[src/rtl/pa_spsram_1024x4_ctrl_if.sv]
// Client-side request/response bus of the 1024x4 SRAM access controller.
// The client drives requests and accepts read data; the controller is the slave.
interface pa_spsram_1024x4_ctrl_if #(
  parameter int ADDR_WIDTH = 10,
  parameter int DATA_WIDTH = 4
) ();

  logic                  req_vld;
  logic                  req_rdy;
  logic                  req_wr;
  logic [ADDR_WIDTH-1:0] req_addr;
  logic [DATA_WIDTH-1:0] req_wdata;
  logic [DATA_WIDTH-1:0] req_wmask;
  logic                  rsp_vld;
  logic                  rsp_rdy;
  logic [DATA_WIDTH-1:0] rsp_rdata;

  modport master (
    output req_vld, req_wr, req_addr, req_wdata, req_wmask, rsp_rdy,
    input  req_rdy, rsp_vld, rsp_rdata
  );

  modport slave (
    input  req_vld, req_wr, req_addr, req_wdata, req_wmask, rsp_rdy,
    output req_rdy, rsp_vld, rsp_rdata
  );

endinterface

[src/rtl/pa_spsram_1024x4_ctrl.sv]
// Access controller for the 1024x4 single-port SRAM wrapper.
// Clears the array to INIT_VAL after reset or on request, then serves
// single-beat reads/writes from a valid/ready client. SRAM pins are driven
// combinationally from the accepted request; read data comes straight from Q.
module pa_spsram_1024x4_ctrl #(
  parameter int                     ADDR_WIDTH = 10,
  parameter int                     DATA_WIDTH = 4,
  parameter logic [DATA_WIDTH-1:0]  INIT_VAL   = 4'h0
) (
  input  logic                  CLK,
  input  logic                  RST,
  input  logic                  clr_req,
  pa_spsram_1024x4_ctrl_if.slave bus,
  output logic                  init_done,
  output logic [ADDR_WIDTH-1:0] A,
  output logic                  CEN,
  output logic                  GWEN,
  output logic [DATA_WIDTH-1:0] WEN,
  output logic [DATA_WIDTH-1:0] D,
  input  logic [DATA_WIDTH-1:0] Q
);

  typedef enum logic [0:0] {
    ST_INIT = 1'b0,
    ST_RUN  = 1'b1
  } state_e;

  localparam logic [ADDR_WIDTH-1:0] CNT_ZERO = {ADDR_WIDTH{1'b0}};
  localparam logic [ADDR_WIDTH-1:0] CNT_ONE  = {{(ADDR_WIDTH-1){1'b0}}, 1'b1};
  localparam logic [ADDR_WIDTH-1:0] CNT_LAST = {ADDR_WIDTH{1'b1}};
  localparam logic [DATA_WIDTH-1:0] ALL_ONES = {DATA_WIDTH{1'b1}};
  localparam logic [DATA_WIDTH-1:0] ALL_ZERO = {DATA_WIDTH{1'b0}};

  state_e                state_q, state_d;
  logic [ADDR_WIDTH-1:0] cnt_q, cnt_d;
  logic                  rsp_vld_q, rsp_vld_d;
  logic                  clear_pend_q, clear_pend_d;
  logic                  init_done_q, init_done_d;

  logic                  req_rdy_s;
  logic                  rsp_stall_s;
  logic                  xfer_s;
  logic                  cen_s;
  logic                  gwen_s;
  logic [DATA_WIDTH-1:0] wen_s;
  logic [ADDR_WIDTH-1:0] a_s;
  logic [DATA_WIDTH-1:0] d_s;

  // State register: sweep counter, response valid, pending clear, init flag.
  always_ff @(posedge CLK) begin
    if (RST) begin
      state_q      <= ST_INIT;
      cnt_q        <= CNT_ZERO;
      rsp_vld_q    <= 1'b0;
      clear_pend_q <= 1'b0;
      init_done_q  <= 1'b0;
    end else begin
      state_q      <= state_d;
      cnt_q        <= cnt_d;
      rsp_vld_q    <= rsp_vld_d;
      clear_pend_q <= clear_pend_d;
      init_done_q  <= init_done_d;
    end
  end

  // Next-state and SRAM pin decode; pins idle (CEN=1) unless an access is made.
  always_comb begin
    state_d      = state_q;
    cnt_d        = cnt_q;
    rsp_vld_d    = rsp_vld_q;
    clear_pend_d = clear_pend_q;
    init_done_d  = init_done_q;
    req_rdy_s    = 1'b0;
    rsp_stall_s  = rsp_vld_q && !bus.rsp_rdy;
    xfer_s       = 1'b0;
    cen_s        = 1'b1;
    gwen_s       = 1'b1;
    wen_s        = ALL_ONES;
    a_s          = bus.req_addr;
    d_s          = bus.req_wdata;

    if (RST) begin
      // Reset keeps the SRAM idle; the register block restores state.
      req_rdy_s = 1'b0;
    end else begin
      case (state_q)
        ST_INIT: begin
          // Clear sweep: one full-word write per cycle; clr_req is ignored here.
          cen_s  = 1'b0;
          gwen_s = 1'b0;
          wen_s  = ALL_ZERO;
          a_s    = cnt_q;
          d_s    = INIT_VAL;
          cnt_d  = cnt_q + CNT_ONE;
          if (cnt_q == CNT_LAST) begin
            state_d     = ST_RUN;
            init_done_d = 1'b1;
          end else begin
            state_d     = ST_INIT;
          end
        end
        ST_RUN: begin
          // A stalled response or any clear request blocks new transfers,
          // which also keeps Q (and rsp_rdata) stable during backpressure.
          req_rdy_s = !rsp_stall_s && !clear_pend_q && !clr_req;
          xfer_s    = bus.req_vld && req_rdy_s;
          if (xfer_s) begin
            cen_s = 1'b0;
            if (bus.req_wr) begin
              gwen_s = 1'b0;
              wen_s  = ~bus.req_wmask;
            end else begin
              gwen_s = 1'b1;
              wen_s  = ALL_ONES;
            end
          end else begin
            cen_s = 1'b1;
          end

          if (xfer_s && !bus.req_wr) begin
            rsp_vld_d = 1'b1;
          end else if (bus.rsp_rdy) begin
            rsp_vld_d = 1'b0;
          end else begin
            rsp_vld_d = rsp_vld_q;
          end

          if (clear_pend_q && !rsp_stall_s) begin
            // Outstanding response drains this cycle; restart the sweep.
            state_d      = ST_INIT;
            cnt_d        = CNT_ZERO;
            init_done_d  = 1'b0;
            clear_pend_d = 1'b0;
            rsp_vld_d    = 1'b0;
          end else begin
            clear_pend_d = clear_pend_q || clr_req;
          end
        end
        default: begin
          state_d     = ST_INIT;
          cnt_d       = CNT_ZERO;
          init_done_d = 1'b0;
        end
      endcase
    end
  end

  assign bus.req_rdy   = req_rdy_s;
  assign bus.rsp_vld   = rsp_vld_q;
  assign bus.rsp_rdata = Q;
  assign init_done     = init_done_q;
  assign A             = a_s;
  assign CEN           = cen_s;
  assign GWEN          = gwen_s;
  assign WEN           = wen_s;
  assign D             = d_s;

endmodule

[src/flat_wrapper.sv]
// flat-port wrapper written by rule: the top's interface ports become plain ports
module pa_spsram_1024x4_ctrl_flat 
#(
  parameter int                     ADDR_WIDTH = 10,
  parameter int                     DATA_WIDTH = 4,
  parameter logic [DATA_WIDTH-1:0]  INIT_VAL   = 4'h0
)
  (CLK, RST, clr_req, init_done, A, CEN, GWEN, WEN, D, Q, bus_req_vld, bus_req_wr, bus_req_addr, bus_req_wdata, bus_req_wmask, bus_rsp_rdy, bus_req_rdy, bus_rsp_vld, bus_rsp_rdata);
  pa_spsram_1024x4_ctrl_if #(.ADDR_WIDTH(ADDR_WIDTH), .DATA_WIDTH(DATA_WIDTH)) bus_i ();
  input  logic CLK;
  input  logic RST;
  input  logic clr_req;
  output logic init_done;
  output logic [ADDR_WIDTH-1:0] A;
  output logic CEN;
  output logic GWEN;
  output logic [DATA_WIDTH-1:0] WEN;
  output logic [DATA_WIDTH-1:0] D;
  input  logic [DATA_WIDTH-1:0] Q;
  input wire logic [$bits(bus_i.req_vld)-1:0] bus_req_vld;
  input wire logic [$bits(bus_i.req_wr)-1:0] bus_req_wr;
  input wire logic [$bits(bus_i.req_addr)-1:0] bus_req_addr;
  input wire logic [$bits(bus_i.req_wdata)-1:0] bus_req_wdata;
  input wire logic [$bits(bus_i.req_wmask)-1:0] bus_req_wmask;
  input wire logic [$bits(bus_i.rsp_rdy)-1:0] bus_rsp_rdy;
  output wire logic [$bits(bus_i.req_rdy)-1:0] bus_req_rdy;
  output wire logic [$bits(bus_i.rsp_vld)-1:0] bus_rsp_vld;
  output wire logic [$bits(bus_i.rsp_rdata)-1:0] bus_rsp_rdata;
  assign bus_i.req_vld = bus_req_vld;
  assign bus_i.req_wr = bus_req_wr;
  assign bus_i.req_addr = bus_req_addr;
  assign bus_i.req_wdata = bus_req_wdata;
  assign bus_i.req_wmask = bus_req_wmask;
  assign bus_i.rsp_rdy = bus_rsp_rdy;
  assign bus_req_rdy = bus_i.req_rdy;
  assign bus_rsp_vld = bus_i.rsp_vld;
  assign bus_rsp_rdata = bus_i.rsp_rdata;
  pa_spsram_1024x4_ctrl #(.ADDR_WIDTH(ADDR_WIDTH), .DATA_WIDTH(DATA_WIDTH), .INIT_VAL(INIT_VAL)) u_core (.CLK(CLK), .RST(RST), .clr_req(clr_req), .bus(bus_i), .init_done(init_done), .A(A), .CEN(CEN), .GWEN(GWEN), .WEN(WEN), .D(D), .Q(Q));
endmodule
[config.mk]
export PLATFORM = asap7
export DESIGN_NAME = pa_spsram_1024x4_ctrl_flat
export DESIGN_NICKNAME = d
export VERILOG_FILES = /design/src/rtl/pa_spsram_1024x4_ctrl_if.sv /design/src/rtl/pa_spsram_1024x4_ctrl.sv /design/src/flat_wrapper.sv
export SDC_FILE = /design/constraint.sdc
export NUM_CORES = 1
export LEC_CHECK = 0
export BUFFER_PORTS_ARGS = -buffer_cell BUFx4_ASAP7_75t_R
export CORE_ASPECT_RATIO = 0.8
export CORE_MARGIN = 1.5
export CORE_UTILIZATION = 52
export CORNER = BC
export CTS_BUF_LIST = BUFx2_ASAP7_75t_R
export DETAILED_ROUTE_END_ITERATION = 10
export GPL_TIMING_DRIVEN = 0
export PLACE_DENSITY_LB_ADDON = 0.12
export SYNTH_ARGS = -nofsm -noshare
export SYNTH_HDL_FRONTEND = slang
export SYNTH_SLANG_ARGS = --single-unit
export TNS_END_PERCENT = 1
[constraint.sdc]
# times in ps, capacitances in fF
create_clock -name CLK -period 459 [get_ports CLK]
set_input_delay 91.8 -clock CLK [delete_from_list [all_inputs] [get_ports CLK]]
set_output_delay 91.8 -clock CLK [all_outputs]
set_load 1 [all_outputs]
---- Word-level counts from Yosys, hierarchy flattened ----
Index checks and enable logic that the tools add are counted.
storage, ports and cells
  register bits after elaboration ......... 14
  input port bits ......................... 28
  output and inout port bits .............. 27
  logic and storage cells ................. 55
cells by class
  add/subtract/negate cells ............... 1
  equality and inequality tests ........... 3
  muxes and demuxes ....................... 29
  bitwise logic cells ..................... 2
  reductions and logical operators ........ 15
operators with widths
  operator                                                                 count
  10-bit 2-to-1 mux                                                        3
  4-bit 2-to-1 mux                                                         5
  10-bit case mux with 2 select lines                                      1
  1-bit 2-to-1 mux                                                         15
  10-bit by 1-bit adder with 10-bit output, second input constant          1
  10-bit == test, second input constant                                    1
  1-bit case mux with 2 select lines                                       4
  4-bit case mux with 2 select lines                                       1
  1-bit logical AND                                                        6
  1-bit logical NOT                                                        5
  4-bit NOT                                                                1
  2-bit AND reduction                                                      2
  3-bit nonzero test                                                       1
  2-bit by 1-bit inequality test with 1-bit output, second input constant  1
  2-bit inequality test, second input constant                             1
  1-bit logical OR                                                         1
  1-bit NOT                                                                1

---- Depth between registers and ports, before layout ----
  word-level depth ........................ 9
  gate-level depth with buffers ........... 6
  gate-level depth less buffers ........... 4

---- Worst setup path before layout ----
OpenSTA, ideal clock, no wires.
  path type ............................... input -> output
  start ................................... in RST
  end ..................................... out A[4]
  data arrival time ....................... 198.5 ps
  data required time ...................... 367.2 ps
  setup slack ............................. 168.7 ps
  stages on the path ...................... 6
  buffers on the path ..................... 2
  path through ............................ BUFx3 > INVx2 > NAND2x1 > BUFx2 > NOR2x1 > AO21x1
between the ends
  cells in the longest elaborated chain, start to end .. 1
ends and longest elaborated chain
  element            line                         source
  start, declared    flat_wrapper.sv:11           input logic RST;
  10-bit 2-to-1 mux  pa_spsram_1024x4_ctrl.sv:82  if (RST) begin
  end, declared      flat_wrapper.sv:14           output logic [ADDR_WIDTH-1:0] A;
Every way passes these cells.

---- Worst setup path after layout ----
Same ends and word-level chain as after synthesis.

==> qor.csv <==
stage,metric,value,unit
pwr,power_leakage,13.6,nW
logic_synthesis,syn_area,14.3,sq um
hold_path,hp-class,flop to flop,
timing,rsz0062_at_grt,no,
grt,grt_use_total,0.0702,
timing,tightest_slew,41.6,ps
floorplanning,rows,16,
clocking,cts_tree,done,
detailed_routing,detail-route-antenna-nets,0,
clocking,cts-root-buf,BUFx2,
worst_setup_path,crit-reg2reg-launch,u_core.cnt_q[0]$_SDFFE_PP0P_,
pwr,power_switching,0.0274,mW
worst_setup_path,reg2regPathDepth,5,
logic_synthesis,synth_cell_types,29,
clocking,clock_latency,32,ps
pwr,p_int,0.0754,mW
floorplanning,start_util,0.566,
worst_setup_path,cp.arrival,230,ps
clocking,cts_resized,0,
clocking,numCtsBuffers,3,
place,place_ws,138,ps
final_layout,insertedDiodeCount,0,
place,gp_congestion,0.502,
pwr,pwr-share-clk,0.247,
final_layout,num-fill-cells,123,
worst_setup_path,cpPeakStageDelay,31,ps
detailed_routing,vias,1320,
logic_synthesis,async_flop_share,0,
worst_setup_path,crit_required,367,ps
place,io_buffers,49,
clocking,htreeDepth,1,
pwr,p_sw_frac,0.266,
timing,fmax,3.10,GHz
worst_setup_path,r2r_end,u_core.cnt_q[8]$_SDFFE_PP0P_,
grt,grt_pass1_vias,1274,
detailed_routing,drtIter0Drc,20,
timing,post-route-period-util,0.702,
timing,layout_min_cycle_time,322,ps
worst_setup_path,cp-start-kind,input port,
grt,grt_pass1_wl,604,microns
floorplanning,io_pins,55,
detailed_routing,routed_wl,371,microns
floorplanning,design.die.area,68.0,sq um
logic_synthesis,ys.flop_type,DFFHQNx1,
detailed_routing,dr.pass1.iters,2,
final_layout,multi_input_area,8.82,sq um
worst_setup_path,reg2reg_setup_slack,281,ps
final_layout,regArea,4.08,sq um
final_layout,final_util,0.813,
floorplanning,coreArea,25.2,sq um
logic_synthesis,synth_nets,150,
timing,skew,2.50,ps
grt,grt.overflow.total,0,
pwr,p_per_area,5020,nW/um^2
floorplanning,die_w,8.85,microns
pwr,vdd_ir_drop_max,3.86,mV
place,postPlaceCellArea,20.2,sq um
outcome,status,finished clean,
final_layout,nets,204,
timing,finalSetupViolations,0,
place,dpl.hpwl,320,microns
logic_synthesis,synth_seq_cells,14,
timing,tns,0,ps
detailed_routing,wire_per_inst,1.79,microns
worst_setup_path,cp_slowest_cell,BUFx2,
logic_synthesis,synthCells,122,
hold_path,whs_endpoint,u_core.init_done$_SDFFE_PP0P_,
logic_synthesis,seq_area_frac_synth,0.286,
final_layout,design_area,20.5,sq um
hold_path,hold_start,u_core.init_done$_SDFFE_PP0P_,
detailed_routing,drt-vias-per-instance,6.38,
logic_synthesis,synth_warnings,1,
clocking,postCtsSetupBuffers,0,
clocking,cts.sinks,14,
worst_setup_path,worst-setup-path-type,input port to output pin,
timing,relSlewSlack,0.870,
place,dp.cells,203,
pwr,finalPower,0.103,mW
flow_run,drv_cap,0,
hold_path,whs_path_depth,1,
timing,whs,38.2,ps
worst_setup_path,crit_chain,"BUFx3, INVx2, NAND2x1, BUFx2, NOR2x1, AO21x1, BUFx4",
logic_synthesis,synth_area_per_cell,0.117,sq um
worst_setup_path,crit_fanout,10,
detailed_routing,drc,0,
floorplanning,dieHeight,7.68,microns
timing,finalHoldViolCount,0,
final_layout,finalNonFillerCells,207,
timing,finalWorstSetupSlack,137,ps
grt,grt_max_degree,11,
pwr,seq_power_share,0.457,
timing,slew_violations,0,
clocking,hold_buffers,0,
clocking,clk_pin_slew,19,ps
final_layout,drive_gt1_frac,0.503,
worst_setup_path,critPathCaptureType,output pin,
final_layout,synthToLayoutAreaGrowth,43.6,%
clocking,cts_buffer_depth,2,
pwr,comb_power_share,0.295,
[cells in the final DEF, fill, tap and decap left out]
cell / instances
BUFx4: 49
AO21x1: 14
DFFHQNx1: 14
BUFx2: 11
NOR2x1: 11
INVx1: 9
AOI21x1: 9
AND3x1: 8
AND2x2: 7
OR3x1: 7
NAND2x1: 5
OR2x2: 3
OAI21x1: 3
BUFx3: 2
INVx2: 2
OR5x1: 2
OR4x1: 2
OA211x2: 2
OA21x2: 2
XOR2x2: 2
AND2x4: 2
AND4x1: 1
BUFx6f: 1
OR4x2: 1
OR2x6: 1
XNOR2x2: 1
NOR3x1: 1
AOI211x1: 1
OR3x2: 1
OR3x4: 1
[registers in the layout, indices dropped and copies added (netlist names)]
register / cells
u_core.bus.rsp_vld: 1
u_core.clear_pend_q: 1
u_core.init_done: 1
u_core.state_q: 1
u_core.cnt_q: 10
[power by group through the flow]
stage | Sequential, mW | Combinational [mW] | Clock [mW]
floorplan | 0.0487 | 0.0138 | 0
global placement | 0.0488 | 0.0301 | 0
detailed placement | 0.0488 | 0.0306 | 0
CTS | 0.0470 | 0.0307 | 0.0256
global route | 0.0470 | 0.0316 | 0.0274
finish | 0.0470 | 0.0304 | 0.0254
[how the worst max path moves through the flow]
stage | from | end | slack (ps) | cells past startpoint
3_3_place_gp | RST | A[4] | 141 | 7
6_report | RST | A[4] | 137 | 7
2_1_floorplan | RST | A[4] | 169 | 6
5_1_grt | RST | A[4] | 132 | 7
3_5_place_dp | RST | A[4] | 138 | 7
4_1_cts | RST | A[4] | 138 | 7
[layer usage]
metal	track usage	vias to the layer above	routed length, microns
M7	0	-	0
M1	-	516	-
M6	0	0	0
M2	0.143	662	132
M4	0.0358	34	42
M5	0.0246	0	24
M3	0.139	108	172
[critical path: cells and delay by family]
| kind | cells | cell delay (ps) |
|---|---|---|
| AND/OR/NAND/NOR | 2 | 32 |
| AO/OA/AOI/OAI | 1 | 17 |
| buffers and inverters | 4 | 84 |
[kinds of logic (layout without fill, tap and decap cells)]
logic type	count (synthesis)	count (layout)	share of synthesized area
xor gates and xnor gates	3	3	0.0337
buffers and inverters	21	74	0.0951
AOI/OAI and AO/OA	31	31	0.227
and+or+nand+nor	53	53	0.358
DFF	14	14	0.286
[synth_stat cells (3+ instances only)]
master | n | area (sq um)
AO21x1 | 14 | 1.22
DFFHQNx1 | 14 | 4.08
NOR2x1 | 11 | 0.962
AOI21x1 | 9 | 1.05
INVx1 | 9 | 0.394
AND3x1 | 8 | 0.700
BUFx2 | 8 | 0.583
AND2x2 | 7 | 0.612
OR3x1 | 7 | 0.612
NAND2x1 | 5 | 0.437
OAI21x1 | 3 | 0.350
OR2x2 | 3 | 0.262
[final cells by class]
| cell class | instances | area share |
|---|---|---|
| Multi-Input combinational cell | 87 | 0.431 |
| Timing Repair Buffer | 49 | 0.244 |
| Buffer | 11 | 0.0442 |
| Clock inverter | 1 | 0.00285 |
| Sequential cell | 14 | 0.199 |
| Tap cell | 32 | 0.0456 |
| Inverter | 10 | 0.0221 |
| Clock buffer | 3 | 0.0107 |
Note: power is estimated with default switching activity, not from simulation.
